--- src/rtl/mul_iter_unit.sv ---
// Multi-cycle MUL/MLA unit for the nnARM datapath: radix-2 shift-add with early exit.
// Drives the running product and shifted multiplicand into a word adder each iteration.
module mul_iter_unit #(
    parameter int WIDTH = 32,
    parameter int CNT_W = 6
) (
    input  logic             clock,
    input  logic             reset,
    input  logic             in_Start,
    input  logic             in_Accumulate,
    input  logic [WIDTH-1:0] in_Multiplicand,
    input  logic [WIDTH-1:0] in_Multiplier,
    input  logic [WIDTH-1:0] in_AccValue,
    output logic             out_Busy,
    output logic             out_Done,
    output logic [WIDTH-1:0] out_Result,
    output logic             out_Neg,
    output logic             out_Zero
);

    typedef enum logic [1:0] {
        ST_IDLE = 2'd0,
        ST_ITER = 2'd1,
        ST_DONE = 2'd2
    } state_t;

    localparam logic [CNT_W-1:0] COUNT_LAST = CNT_W'(WIDTH);
    localparam logic [WIDTH-1:0] ZERO_WORD  = {WIDTH{1'b0}};

    // Word adder; the carry out is dropped so the sum wraps modulo 2^WIDTH.
    function automatic logic [WIDTH-1:0] word_add(
        input logic [WIDTH-1:0] a,
        input logic [WIDTH-1:0] b,
        input logic             low_carry
    );
        return a + b + {{(WIDTH-1){1'b0}}, low_carry};
    endfunction

    state_t             state_r;
    logic [WIDTH-1:0]   mcand_r;
    logic [WIDTH-1:0]   mplier_r;
    logic [WIDTH-1:0]   prod_r;
    logic [CNT_W-1:0]   count_r;

    logic [WIDTH-1:0]   sum_s;
    logic [WIDTH-1:0]   prod_next_s;
    logic [WIDTH-1:0]   mplier_shift_s;
    logic [CNT_W-1:0]   count_next_s;
    logic               iter_last_s;

    // Per-iteration datapath: conditional add, shifted multiplier, exit test.
    always_comb begin
        sum_s          = word_add(prod_r, mcand_r, 1'b0);
        mplier_shift_s = mplier_r >> 1'b1;
        count_next_s   = count_r + {{(CNT_W-1){1'b0}}, 1'b1};
        if (mplier_r[0]) begin
            prod_next_s = sum_s;
        end else begin
            prod_next_s = prod_r;
        end
        if ((mplier_shift_s == ZERO_WORD) || (count_next_s == COUNT_LAST)) begin
            iter_last_s = 1'b1;
        end else begin
            iter_last_s = 1'b0;
        end
    end

    // Control FSM with registered handshake and result outputs.
    always_ff @(posedge clock) begin
        if (reset) begin
            state_r    <= ST_IDLE;
            mcand_r    <= ZERO_WORD;
            mplier_r   <= ZERO_WORD;
            prod_r     <= ZERO_WORD;
            count_r    <= {CNT_W{1'b0}};
            out_Busy   <= 1'b0;
            out_Done   <= 1'b0;
            out_Result <= ZERO_WORD;
            out_Neg    <= 1'b0;
            out_Zero   <= 1'b0;
        end else begin
            case (state_r)
                ST_IDLE: begin
                    out_Done <= 1'b0;
                    if (in_Start) begin
                        mcand_r  <= in_Multiplicand;
                        mplier_r <= in_Multiplier;
                        count_r  <= {CNT_W{1'b0}};
                        prod_r   <= in_Accumulate ? in_AccValue : ZERO_WORD;
                        out_Busy <= 1'b1;
                        // A zero multiplier needs no iterations at all.
                        state_r  <= (in_Multiplier == ZERO_WORD) ? ST_DONE : ST_ITER;
                    end else begin
                        state_r  <= ST_IDLE;
                    end
                end
                ST_ITER: begin
                    out_Done <= 1'b0;
                    prod_r   <= prod_next_s;
                    mcand_r  <= mcand_r << 1'b1;
                    mplier_r <= mplier_shift_s;
                    count_r  <= count_next_s;
                    state_r  <= iter_last_s ? ST_DONE : ST_ITER;
                end
                ST_DONE: begin
                    out_Result <= prod_r;
                    out_Neg    <= prod_r[WIDTH-1];
                    out_Zero   <= (prod_r == ZERO_WORD);
                    out_Done   <= 1'b1;
                    out_Busy   <= 1'b0;
                    state_r    <= ST_IDLE;
                end
                default: begin
                    out_Busy <= 1'b0;
                    out_Done <= 1'b0;
                    state_r  <= ST_IDLE;
                end
            endcase
        end
    end

endmodule

--- config.mk ---
export PLATFORM = asap7
export DESIGN_NAME = mul_iter_unit
export DESIGN_NICKNAME = d
export VERILOG_FILES = /design/src/rtl/mul_iter_unit.sv
export SDC_FILE = /design/constraint.sdc
export NUM_CORES = 1
export LEC_CHECK = 0
export ABC_AREA = 1
export BUFFER_PORTS_ARGS = -buffer_cell BUFx2_ASAP7_75t_R
export CORE_MARGIN = 1
export CORE_UTILIZATION = 40
export CORNER = BC
export DETAILED_ROUTE_END_ITERATION = 6
export GPL_ROUTABILITY_DRIVEN = 1
export HOLD_SLACK_MARGIN = 8.0
export SYNTH_ARGS = -nofsm -noshare
export SYNTH_HDL_FRONTEND = slang
export SYNTH_SLANG_ARGS = --single-unit
--- constraint.sdc ---
# times in ps, capacitances in fF
create_clock -name clock -period 270 [get_ports clock]
set_input_delay 13.5 -clock clock [delete_from_list [all_inputs] [get_ports clock]]
set_output_delay 13.5 -clock clock [all_outputs]
set_load 3 [all_outputs]
# == Word-level counts from Yosys, hierarchy flattened ==
# Cells that the tools add are included.
# totals
out_inout_bits,36
register_bits,140
elab_cells,45
# op_classes
bitwise,1
n_reduce_logical,9
muxes,18
add_sub_neg,2
eq_ne,5
# op_table
operator,n
$pmux W32 S2,3
$mux W32,5
$logic_not A32 Y1,3
$add A32 B32 Y32,1
$pmux W6 S2,1
$add A6 B1 Y6 const B,1
$eq A6 B6 Y1 const B,1
$mux W2,3
$mux W6,1
$ne A2 B2 Y1 const B,2
$pmux W2 S2,1
$reduce_and A2 Y1,2
$mux W1,3
$reduce_and A3 Y1,1
$eq A2 B1 Y1 const B,1
$eq A2 B2 Y1 const B,1
$logic_not A2 Y1,1
$pmux W1 S2,1
$reduce_bool A2 Y1,1
$logic_or A1 B1 Y1,1
$not A1 Y1,1

# == Longest topological paths before layout ==
# Gate-level depths: netlist (run 1).
# logic_depth
depth_word,6
ltp_mapped,13
ltp_nobuf,12

# == Worst setup path after synthesis (run 1) ==
# Ideal clock, no wire load.
# synth_path
kind,register -> register
start,register prod_r[0]
end,register prod_r[22]
n_path_buf,0
setup_time_ps,15.4
path_stages_with_launch,13
t_required_ps,254.6
arrival_time_ps,214.5
slack_ps,40.1
cell_sequence,DFFHQNx1 > NOR2x1 > FAx1 > INVx1 > NAND2x1 > NOR2x1 > OAI21x1 > NOR2x1 > OAI21x1 > NAND2x1 > AOI21x1 > NAND2x1 > AOI21x1
# synth_between
elab_chain_len,3
# synth_lines
element,line,text
from (decl),42,logic [WIDTH-1:0] prod_r;
from (signal assigned),89,prod_r <= in_Accumulate ? in_AccValue : ZERO_WORD;
from (signal assigned),99,prod_r <= prod_next_s;
$add A32 B32 Y32,36,"return a + b + {{(WIDTH-1){1'b0}}, low_carry};"
$mux W32,56,if (mplier_r[0]) begin
$pmux W32 S2,82,case (state_r)
# No other way between the ends. The select of a mux whose other input is x is not followed.
# A chain may end at the register's enable or synchronous reset.

# == Worst setup path after layout (run 1) ==
# layout_path
start,register mcand_r[0]
end,register prod_r[30]
# layout_between
elab_chain_len,3
# layout_lines
element,line,text
from (decl),40,logic [WIDTH-1:0] mcand_r;
from (signal assigned),86,mcand_r <= in_Multiplicand;
from (signal assigned),100,mcand_r <= mcand_r << 1'b1;
$add A32 B32 Y32,36,
$mux W32,56,
$pmux W32 S2,82,
# No other way between the ends. The select of a mux whose other input is x is not followed.

==> metrics.txt, run 1 <==
ys flop type=DFFHQNx1; XOR/XNOR Fraction of Synth Area=5.71%; Slew @ Worst Pin=136 ps; global-route wire length before repair=6040 um; Post-route DRC=0; Pwr Density=14300 mW/mm^2; Nets=1787; min cycle time layout=255 ps; post-cts resize count=0; r2r startpoint=mcand_r[0]; Clock Tree Buf Depth=2; Syn Std Cell Area=149 sq um; Hold Path Stages=7; Avg Inst Size Synth=0.122 sq um; vias in the first global route=11800; Leak Pwr=113 nW; slew margin rel.=57.6%; RSZ-0062 raised after global routing=false; Slew Limit Fails=0; CTS tree=built; Peak supply drop=5.99 mV; Via Count=12700; Cells after Synth=1223; clock sinks=139; Setup TNS=0 ps; largest net degree at the start of global routing=66; setup violators final=0; total track usage=10.4%; Post-CTS Hold Fix Bufs=295; simple-gate portion of the synthesized area=18.6%; FF-to-FF path depth=13; adder-cell area share of the yosys netlist=0.400%; Ports=136; Vias/cell=6.90; Worst setup EP type=flop; post-synthesis compound-gate area fraction=37.3%; TritonCTS buffer count=17; final cycle utilization of the critical path=94.3%; min-delay src=in_AccValue[17]; worst skew pair latency=67 ps; ratio of cells with drive above 1 in the final layout=45.6%; worst flop-to-flop path endpoint=prod_r[30]; Core Area=370 sq um; Synth Warn #=1; FF+latch count, synth=139; Die Span Y=21.3 um; die area=455 sq um; DR iter-0 viols=195; FP Rows=71; register area share after synthesis=27.1%; clk root buf=BUFx4; Crit Path Max Fanout=4; Synth async-reset ratio=0%; Synthesized Nets=1324; Worst Setup SP=mcand_r[0]; Wirelength per Cell=2.15 um; CP required=323 ps; Final Util=51.7%; Power Total=2.74 mW; antenna-violating nets left=0; Crit Path Class=flop to flop; H-Tree Depth=4; Critical Path Start Type=flop; Die W=21.3 um; Post-CTS Setup Bufs=0; critical path arrival=307 ps; n_diodes=0; gp weighted congestion=0.598; Hold Fails Final Rpt=0; area added between synthesis and finish=27.8%; status=complete, no violations; Yosys cell types=38; Clock transition at path regs=13 ps; largest family of logic cells by synthesized area=compound AO/OA/AOI/OAI gates; hpwl dp=2890 um; Max Freq=3930 MHz; WL final=3960 um; Starting Density=40.4%; DRT Pass-1 Iters=3; PortBufs=135; Congestion Overflow GR=0; Final Skew=8.79 ps; WHS Endpoint=prod_r[17]; type of the tightest min-delay check=input pin to flop; Max-cap violations=0; final hold slack=8.87 ps; Fill cells=1956; Worst R2R Setup Slack=15 ps
-- flip-flops by register name, summed over array words and instances (netlist names), 2 cells and up --
register    cells
mplier_r       32
prod_r         32
mcand_r        32
state_r         2
count_r         6
out_Result     32
-- layout by cell type (no fill, tap or decap), types with 7 or more instances in the layout --
cell | netlist | final
XNOR2x2 | 23 | 23
OA211x2 | 7 | 7
AOI21x1 | 126 | 126
AND3x1 | 15 | 15
BUFx3 | 33 | 29
NAND2x1 | 100 | 100
NOR2x2 | 10 | 10
INVx2 | 6 | 7
AO32x1 | 11 | 11
XOR2x2 | 28 | 28
BUFx2 | 51 | 512
OA21x2 | 82 | 82
DFFHQNx1 | 139 | 139
NAND2x2 | 13 | 13
BUFx10 | 0 | 16
AO21x1 | 93 | 92
AOI221x1 | 51 | 51
AND4x1 | 18 | 18
INVx1 | 165 | 164
NOR2x1 | 88 | 88
OAI21x1 | 88 | 88
AND2x2 | 24 | 24
-- power breakdown --
group          leakage (nW)  total, mW  switching (mW)  internal (mW)
registers              22.5      0.949          0.0942          0.855
clock network          5.64      0.927           0.340          0.587
logic                  85.1      0.862           0.440          0.422
total                   113       2.74           0.874           1.86
-- critical path: stages (launching register included) --
cell	delay [ps]
DFFHQNx1	49
NOR2x1	21
FAx1	20
INVx1	13
NAND2x1	18
NOR2x1	11
OAI21x1	19
NOR2x1	21
OAI21x1	18
NAND2x1	10
AOI21x1	10
NAND2x1	9
AOI21x1	9
BUFx2	14
-- cell usage after synthesis (15+ instances only) --
cell	n	share of area [%]
XOR2x2	28	3.0
OA21x2	82	5.6
AND4x1	18	1.2
AOI221x1	51	7.0
AOI21x1	126	9.8
BUFx3	33	1.9
INVx1	165	4.8
DFFHQNx1	139	27
AO21x1	93	5.4
XNOR2x2	23	2.5
NOR2x1	88	5.2
AND2x2	24	1.4
AND3x1	15	0.88
OAI21x1	88	6.9
NAND2x1	100	5.9
BUFx2	51	2.5
-- worst max-delay path by stage --
stage	end	slack, ps
2_1_floorplan	prod_r[22]	40
3_3_place_gp	prod_r[30]	30
3_5_place_dp	prod_r[30]	29
4_1_cts	prod_r[30]	17
5_1_grt	prod_r[22]	3
6_report	prod_r[30]	15
-- cells by family after synthesis --
| logic type | after synthesis |
|---|---|
| AND/OR/NAND/NOR | 289 |
| AO/OA/AOI/OAI | 469 |
| flip-flops | 139 |
| adder cells (fa/ha/maj) | 4 |
| XOR/XNOR | 53 |
| buffers and inverters | 269 |
-- layer usage --
layer	up-vias	routed length, um	GRT usage [%]
M6	0	0	0
M1	5033	-	-
M7	-	0	0
M4	111	312	2.95
M3	628	2010	22.0
M2	6930	1520	23.1
M5	0	119	2.31
-- area by class of cell --
cell class / instances / area (sq um) / area share (%)
clock buffers: 26 / 5.53 / 2.89
clock inverters: 5 / 0.452 / 0.237
inverters: 171 / 7.58 / 3.97
multi-input cells: 815 / 92.5 / 48.5
flip-flops and latches: 139 / 40.5 / 21.2
well taps: 142 / 4.14 / 2.17
repair buffers: 542 / 40.2 / 21.0
-- metrics by stage --
stage,instances,area [sq um],worst slack (ps)
after floorplan,1223,149,40.1
after global placement,1434,158,30.0
after detailed placement,1434,158,28.6
after CTS,1760,185,17.3
after global routing,1840,191,3.20
final,1840,191,15.3
(Power assumes the default switching activity.)
==> run 2: changes to the inputs <==
--- a/config.mk
+++ b/config.mk
@@ -8,11 +8,12 @@
 export ABC_AREA = 1
 export BUFFER_PORTS_ARGS = -buffer_cell BUFx2_ASAP7_75t_R
 export CORE_MARGIN = 1
-export CORE_UTILIZATION = 40
+export CORE_UTILIZATION = 45
 export CORNER = BC
 export DETAILED_ROUTE_END_ITERATION = 6
 export GPL_ROUTABILITY_DRIVEN = 1
 export HOLD_SLACK_MARGIN = 8.0
+export PLACE_DENSITY = 0.66
 export SYNTH_ARGS = -nofsm -noshare
 export SYNTH_HDL_FRONTEND = slang
 export SYNTH_SLANG_ARGS = --single-unit
==> run 2 against run 1 <==
Largest power group unchanged. Core utilization rose by 6.3 points. Worst hold slack improved by 3.4 ps. Global-route usage rose by 1.0 points. Sequential power barely moved. Highest routed layer unchanged.
==> metrics.txt, run 2 (same netlist as run 1, synthesis figures left out) <==
RSZ-0062 raised after global routing=false; worst skew pair latency=64 ps (-3 ps); Core Area=328 sq um (-11%); worst flop-to-flop path endpoint=prod_r[30]; CTS tree=built; Via Count=12900 (+1.7%); most common cell after layout, fill and taps aside=BUFx2; Leak Pwr=113 nW (-0.27%); Final Skew=4.95 ps (-3.84 ps); min cycle time layout=252 ps (-2.51 ps); area added between synthesis and finish=27.3%; Setup TNS=0 ps (unchanged); PortBufs=135 (unchanged); Max-cap violations=0 (unchanged); Crit Path Class=flop to flop; ratio of cells with drive above 1 in the final layout=45.3% (-0.32 points); Fill cells=1650 (-16%); Slew @ Worst Pin=137 ps (+1.19 ps); total track usage=11.4% (+1.0 points); most frequent cells in the layout=508 x BUFx2, 164 x INVx1, 139 x DFFHQNx1; die area=409 sq um (-10%); Slew Limit Fails=0 (unchanged); setup violators final=0 (unchanged); Clock Tree Buf Depth=2 (unchanged); clk root buf=BUFx4; Critical Path Start Type=flop; Wirelength per Cell=2.16 um (+0.19%); Worst R2R Setup Slack=18 ps (+3 ps); critical path arrival=306 ps (about the same); final cycle utilization of the critical path=93.4% (-0.93 points); H-Tree Depth=4 (unchanged); Pwr Density=14400 mW/mm^2 (+0.50%); Die W=20.2 um (-5.2%); Clock transition at path regs=14 ps (about the same); FP Rows=67 (-5.6%); r2r startpoint=mcand_r[0]; Congestion Overflow GR=0 (unchanged); Worst Setup SP=mcand_r[0]; Post-CTS Setup Bufs=0 (unchanged); DR iter-0 viols=157 (-19%); pre-CTS WS=28.8 ps (+0.135 ps); largest net degree at the start of global routing=89 (+35%); WL final=3930 um (-0.68%); Vias/cell=7.08 (+2.6%); post-cts resize count=0 (unchanged); Worst setup EP type=flop; Crit Path Max Fanout=4 (unchanged); CP required=324 ps (+2 ps); slew margin rel.=57.2% (-0.37 points); post-route setup slack=17.8 ps (+2.51 ps); status=complete, no violations; vias in the first global route=11800 (-0.60%); global-route wire length before repair=5960 um (-1.3%); hpwl dp=2740 um (-5.1%); DRT Pass-1 Iters=4 (+1); Max Freq=3970 MHz (+0.99%); gp weighted congestion=0.616 (+3.0%); Nets=1780 (-0.39%); clock sinks=139 (unchanged); Peak supply drop=5.17 mV (-14%); Post-route DRC=0 (unchanged); n_diodes=0 (unchanged); Starting Density=45.5% (+5.1 points); antenna-violating nets left=0 (unchanged); Ports=136 (unchanged); TritonCTS buffer count=17 (unchanged); Hold Fails Final Rpt=0 (unchanged); Die Span Y=20.2 um (-5.2%); FF-to-FF path depth=13 (unchanged); worst setup path end=prod_r[30]; type of the tightest min-delay check=input pin to flop
[run 2: cell count changes in the layout (fill, tap and decap cells not counted)]
cell and delta:
BUFx3 -2, AO21x1 +1, BUFx24 -1, INVx5 -2
AO21x2 -1, INVx3 -2, BUFx12 +3, BUFx4f -1
BUFx6f +1, BUFx2 -4
[run 2: area by class of cell]
cell class | instances | area [sq um] | share of cell area [%]
clock buffers | 29 | 5.82 | 3.06
clock inverters | 1 | 0.102 | 0.0537
inverters | 171 | 7.58 | 3.99
multi-input cells | 815 | 92.5 | 48.7
flip-flops and latches | 139 | 40.5 | 21.3
well taps | 134 | 3.91 | 2.06
repair buffers | 535 | 39.7 | 20.9
[run 2: metrics by stage]
stage,cells,util (%),hold slack [ps],total power [mW],area [sq um]
final,1824,57.9,12.2,2.74,190
after global routing,1824,57.9,9.18,2.80,190
after global placement,1425,47.9,30.9,1.67,157
after detailed placement,1425,47.9,30.9,1.67,157
after floorplan,1223,-,17.8,1.60,149
after CTS,1749,56.3,-20.4,2.71,185
[run 2: metal layers]
layer	wire [um]	vias to the layer above	part of all wire (%)	GRT usage, %
M7	0	-	0	0
M6	0	0	0	0
M5	84	0	2.1	2.18
M3	2060	717	52	24.6
M4	330	99	8.4	3.40
M2	1460	7081	37	24.8
M1	-	5018	-	-
[run 2: worst min-delay path by stage]
stage | from | slack (ps) | endpoint | depth (start not counted)
floorplan | in_AccValue[11] | 18 | prod_r[11] | 2
global placement | in_Multiplicand[19] | 31 | mcand_r[19] | 2
detailed placement | in_Multiplicand[19] | 31 | mcand_r[19] | 2
CTS | in_Multiplicand[23] | -20 | mcand_r[23] | 3
global route | in_AccValue[23] | 9 | prod_r[23] | 7
finish | in_Multiplicand[13] | 12 | mcand_r[13] | 6
[run 2: critical path: stages (launching register included)]
cell	delay [ps]
DFFHQNx1	49
NOR2x1	21
FAx1	20
INVx1	12
NAND2x1	18
NOR2x1	11
OAI21x1	19
NOR2x1	21
OAI21x1	18
NAND2x1	10
AOI21x1	10
NAND2x1	9
AOI21x1	9
BUFx2	14
[run 2: where the power goes]
part / internal, mW / switching (mW) / leakage, nW
logic: 0.421 / 0.443 / 84.9
clock network: 0.602 / 0.324 / 5.60
registers: 0.856 / 0.0955 / 22.5
[run 2: what timing repair did]
| action | 4_1_cts | 5_1_grt |
|---|---|---|
| hold buffers | 294 | 75 |
| hold endpoints to repair | 106 | 45 |
| endpoints found under the setup margin | 0 | 0 |
==> run 3: changes to the inputs <==
==> constraint.sdc (replaced) <==
# times in ps, capacitances in fF
create_clock -name clock -period 270 [get_ports clock]
set_input_delay 0 -clock clock [delete_from_list [all_inputs] [get_ports clock]]
set_output_delay 0 -clock clock [all_outputs]
set_load 3 [all_outputs]
==> run 3 against run 2 <==
Sequential share of layout area shrank 0.80 points. Die area did not move. Core utilization grew 2.2 points. Critical endpoint is now prod_r[16]. Critical path type unchanged. Design area rose by 3.9%. Global-route usage fell by 0.22 points. First-iteration DRC count rose by 15%. Maximum frequency is 2.7% lower.
==> metrics.txt, run 3 (same netlist as run 1, synthesis figures left out) <==
status=complete, no violations; Wirelength per Cell=2.10 um (-2.5%); Ports=136 (unchanged); length of routed M3 wiring=2150 um (+4.4%); FP Rows=67 (unchanged); hpwl dp=2720 um (-0.65%); Die Span Y=20.2 um (unchanged); area added between synthesis and finish=32.2%; clock sinks=139 (unchanged); setup violators final=0 (unchanged); Post-CTS Setup Bufs=0 (unchanged); Die W=20.2 um (unchanged); Starting Density=45.5% (unchanged); Congestion Overflow GR=0 (unchanged); Fill cells=1584 (-4.0%); Final Non-Filler Cells=1926 (+5.6%); Hold Path Stages=8 (+2); Max-cap violations=0 (unchanged); Leak Pwr=117 nW (+3.9%); DR iter-0 viols=180 (+15%); H-Tree Depth=4 (unchanged); most common cell after layout, fill and taps aside=BUFx2; global-route wire length before repair=5840 um (-2.0%); Post-route DRC=0 (unchanged); Max Freq=3860 MHz (-2.7%); Via Count=13300 (+2.7%); min cycle time layout=259 ps (+7.07 ps); Crit Path Class=flop to flop; CTS tree=built; post-cts resize count=0 (unchanged); largest net degree at the start of global routing=89 (unchanged); M4 WL post-DR=356 um (+7.9%); FF-to-FF path depth=8 (-5); TritonCTS buffer count=17 (unchanged); Clock transition at path regs=13 ps (about the same); final cycle utilization of the critical path=96.0% (+2.6 points); Setup TNS=0 ps (unchanged); Peak supply drop=5.89 mV (+14%); critical path arrival=312 ps (+5 ps); Crit Path Max Fanout=31 (+27); type of the tightest min-delay check=input pin to flop; PortBufs=135 (unchanged); gp weighted congestion=0.618 (+0.34%); vias in the first global route=11700 (-0.25%); Critical Path Start Type=flop; slew margin rel.=59.0% (+1.8 points); ratio of cells with drive above 1 in the final layout=48.4% (+3.1 points); Nets=1881 (+5.7%); Clock Tree Buf Depth=2 (unchanged); antenna-violating nets left=0 (unchanged); Placed Cells=1425 (unchanged); Slew Limit Fails=0 (unchanged); Worst setup EP type=flop; WL final=4050 um (+3.0%); WL M2=1440 um (-1.2%); Pwr Density=14100 mW/mm^2 (-2.5%); die area=409 sq um (unchanged); worst skew pair latency=69 ps (+5 ps); CP required=322 ps (-2 ps); DRT Pass-1 Iters=4 (unchanged); most frequent cells in the layout=605 x BUFx2, 164 x INVx1, 139 x DFFHQNx1; Final Skew=11.5 ps (+6.54 ps); n_diodes=0 (unchanged); total track usage=11.2% (-0.22 points); Core Area=328 sq um (unchanged); Vias/cell=6.89 (-2.7%); Hold Fails Final Rpt=0 (unchanged); clk root buf=BUFx4; Slew @ Worst Pin=131 ps (-5.85 ps); RSZ-0062 raised after global routing=false
## run 3: changes by cell type in the layout (fill, tap and decap cells not counted)
cell    change
BUFx24      +1
BUFx2      +97
INVx6       +1
INVx3       +3
BUFx4f      +4
BUFx12      -4
## run 3: stage by stage
stage | area [sq um] | power, mW | hold WS (ps) | setup WS, ps | utilization [%]
finish | 198 | 2.78 | 8.73 | 10.7 | 60.2
detailed placement | 157 | 1.67 | 17.2 | 30.0 | 47.9
floorplan | 149 | 1.60 | 4.29 | 40.1 | -
global placement | 157 | 1.67 | 17.3 | 33.1 | 47.9
global route | 198 | 2.84 | 8.58 | 6.44 | 60.2
CTS | 185 | 2.70 | -34.4 | 18.4 | 56.2
## run 3: per-layer routing
layer	vias up	share of wire, %	GRT usage [%]
M7	-	0.074	0
M6	2	0	0
M5	2	2.4	2.06
M4	114	8.8	3.18
M3	771	53	24.4
M2	7158	36	24.1
M1	5221	-	-
## run 3: final cells by class
type	instances	area (sq um)	share of cell area (%)
clock inverter	5	0.437	0.221
clock buffer	26	5.50	2.78
multi-input combinational	815	92.5	46.8
sequential	139	40.5	20.5
tap	134	3.91	1.98
inverter	171	7.58	3.84
timing repair buffer	636	47.0	23.8
## run 3: path summary, 6_finish.rpt
path	slack, ps	startpoint	end
worst max-delay path	11	state_r[1]	prod_r[16]
worst min-delay path	9	in_AccValue[20]	prod_r[20]
worst max register to register	11	state_r[1]	prod_r[16]
worst min register to register	36	out_Result[25]	out_Result[25]
## run 3: repair_timing
item,4_1_cts,5_1_grt
hold endpoints to repair,124,100
setup endpoints to repair,0,0
hold buffers,292,178
## run 3: worst max-delay path: stages, from the launching register on
cell and delay [ps]:
DFFHQNx1 42, BUFx3 29, AO21x1 26, INVx2 9, AO21x1 21, BUFx3 27
AO21x1 34, AOI21x1 9, BUFx2 13
## run 3: report_power, final
| part | leakage, nW | internal, mW | switching, mW |
|---|---|---|---|
| combinational | 89.3 | 0.450 | 0.453 |
| sequential | 22.5 | 0.855 | 0.0953 |
| clock | 5.57 | 0.581 | 0.344 |
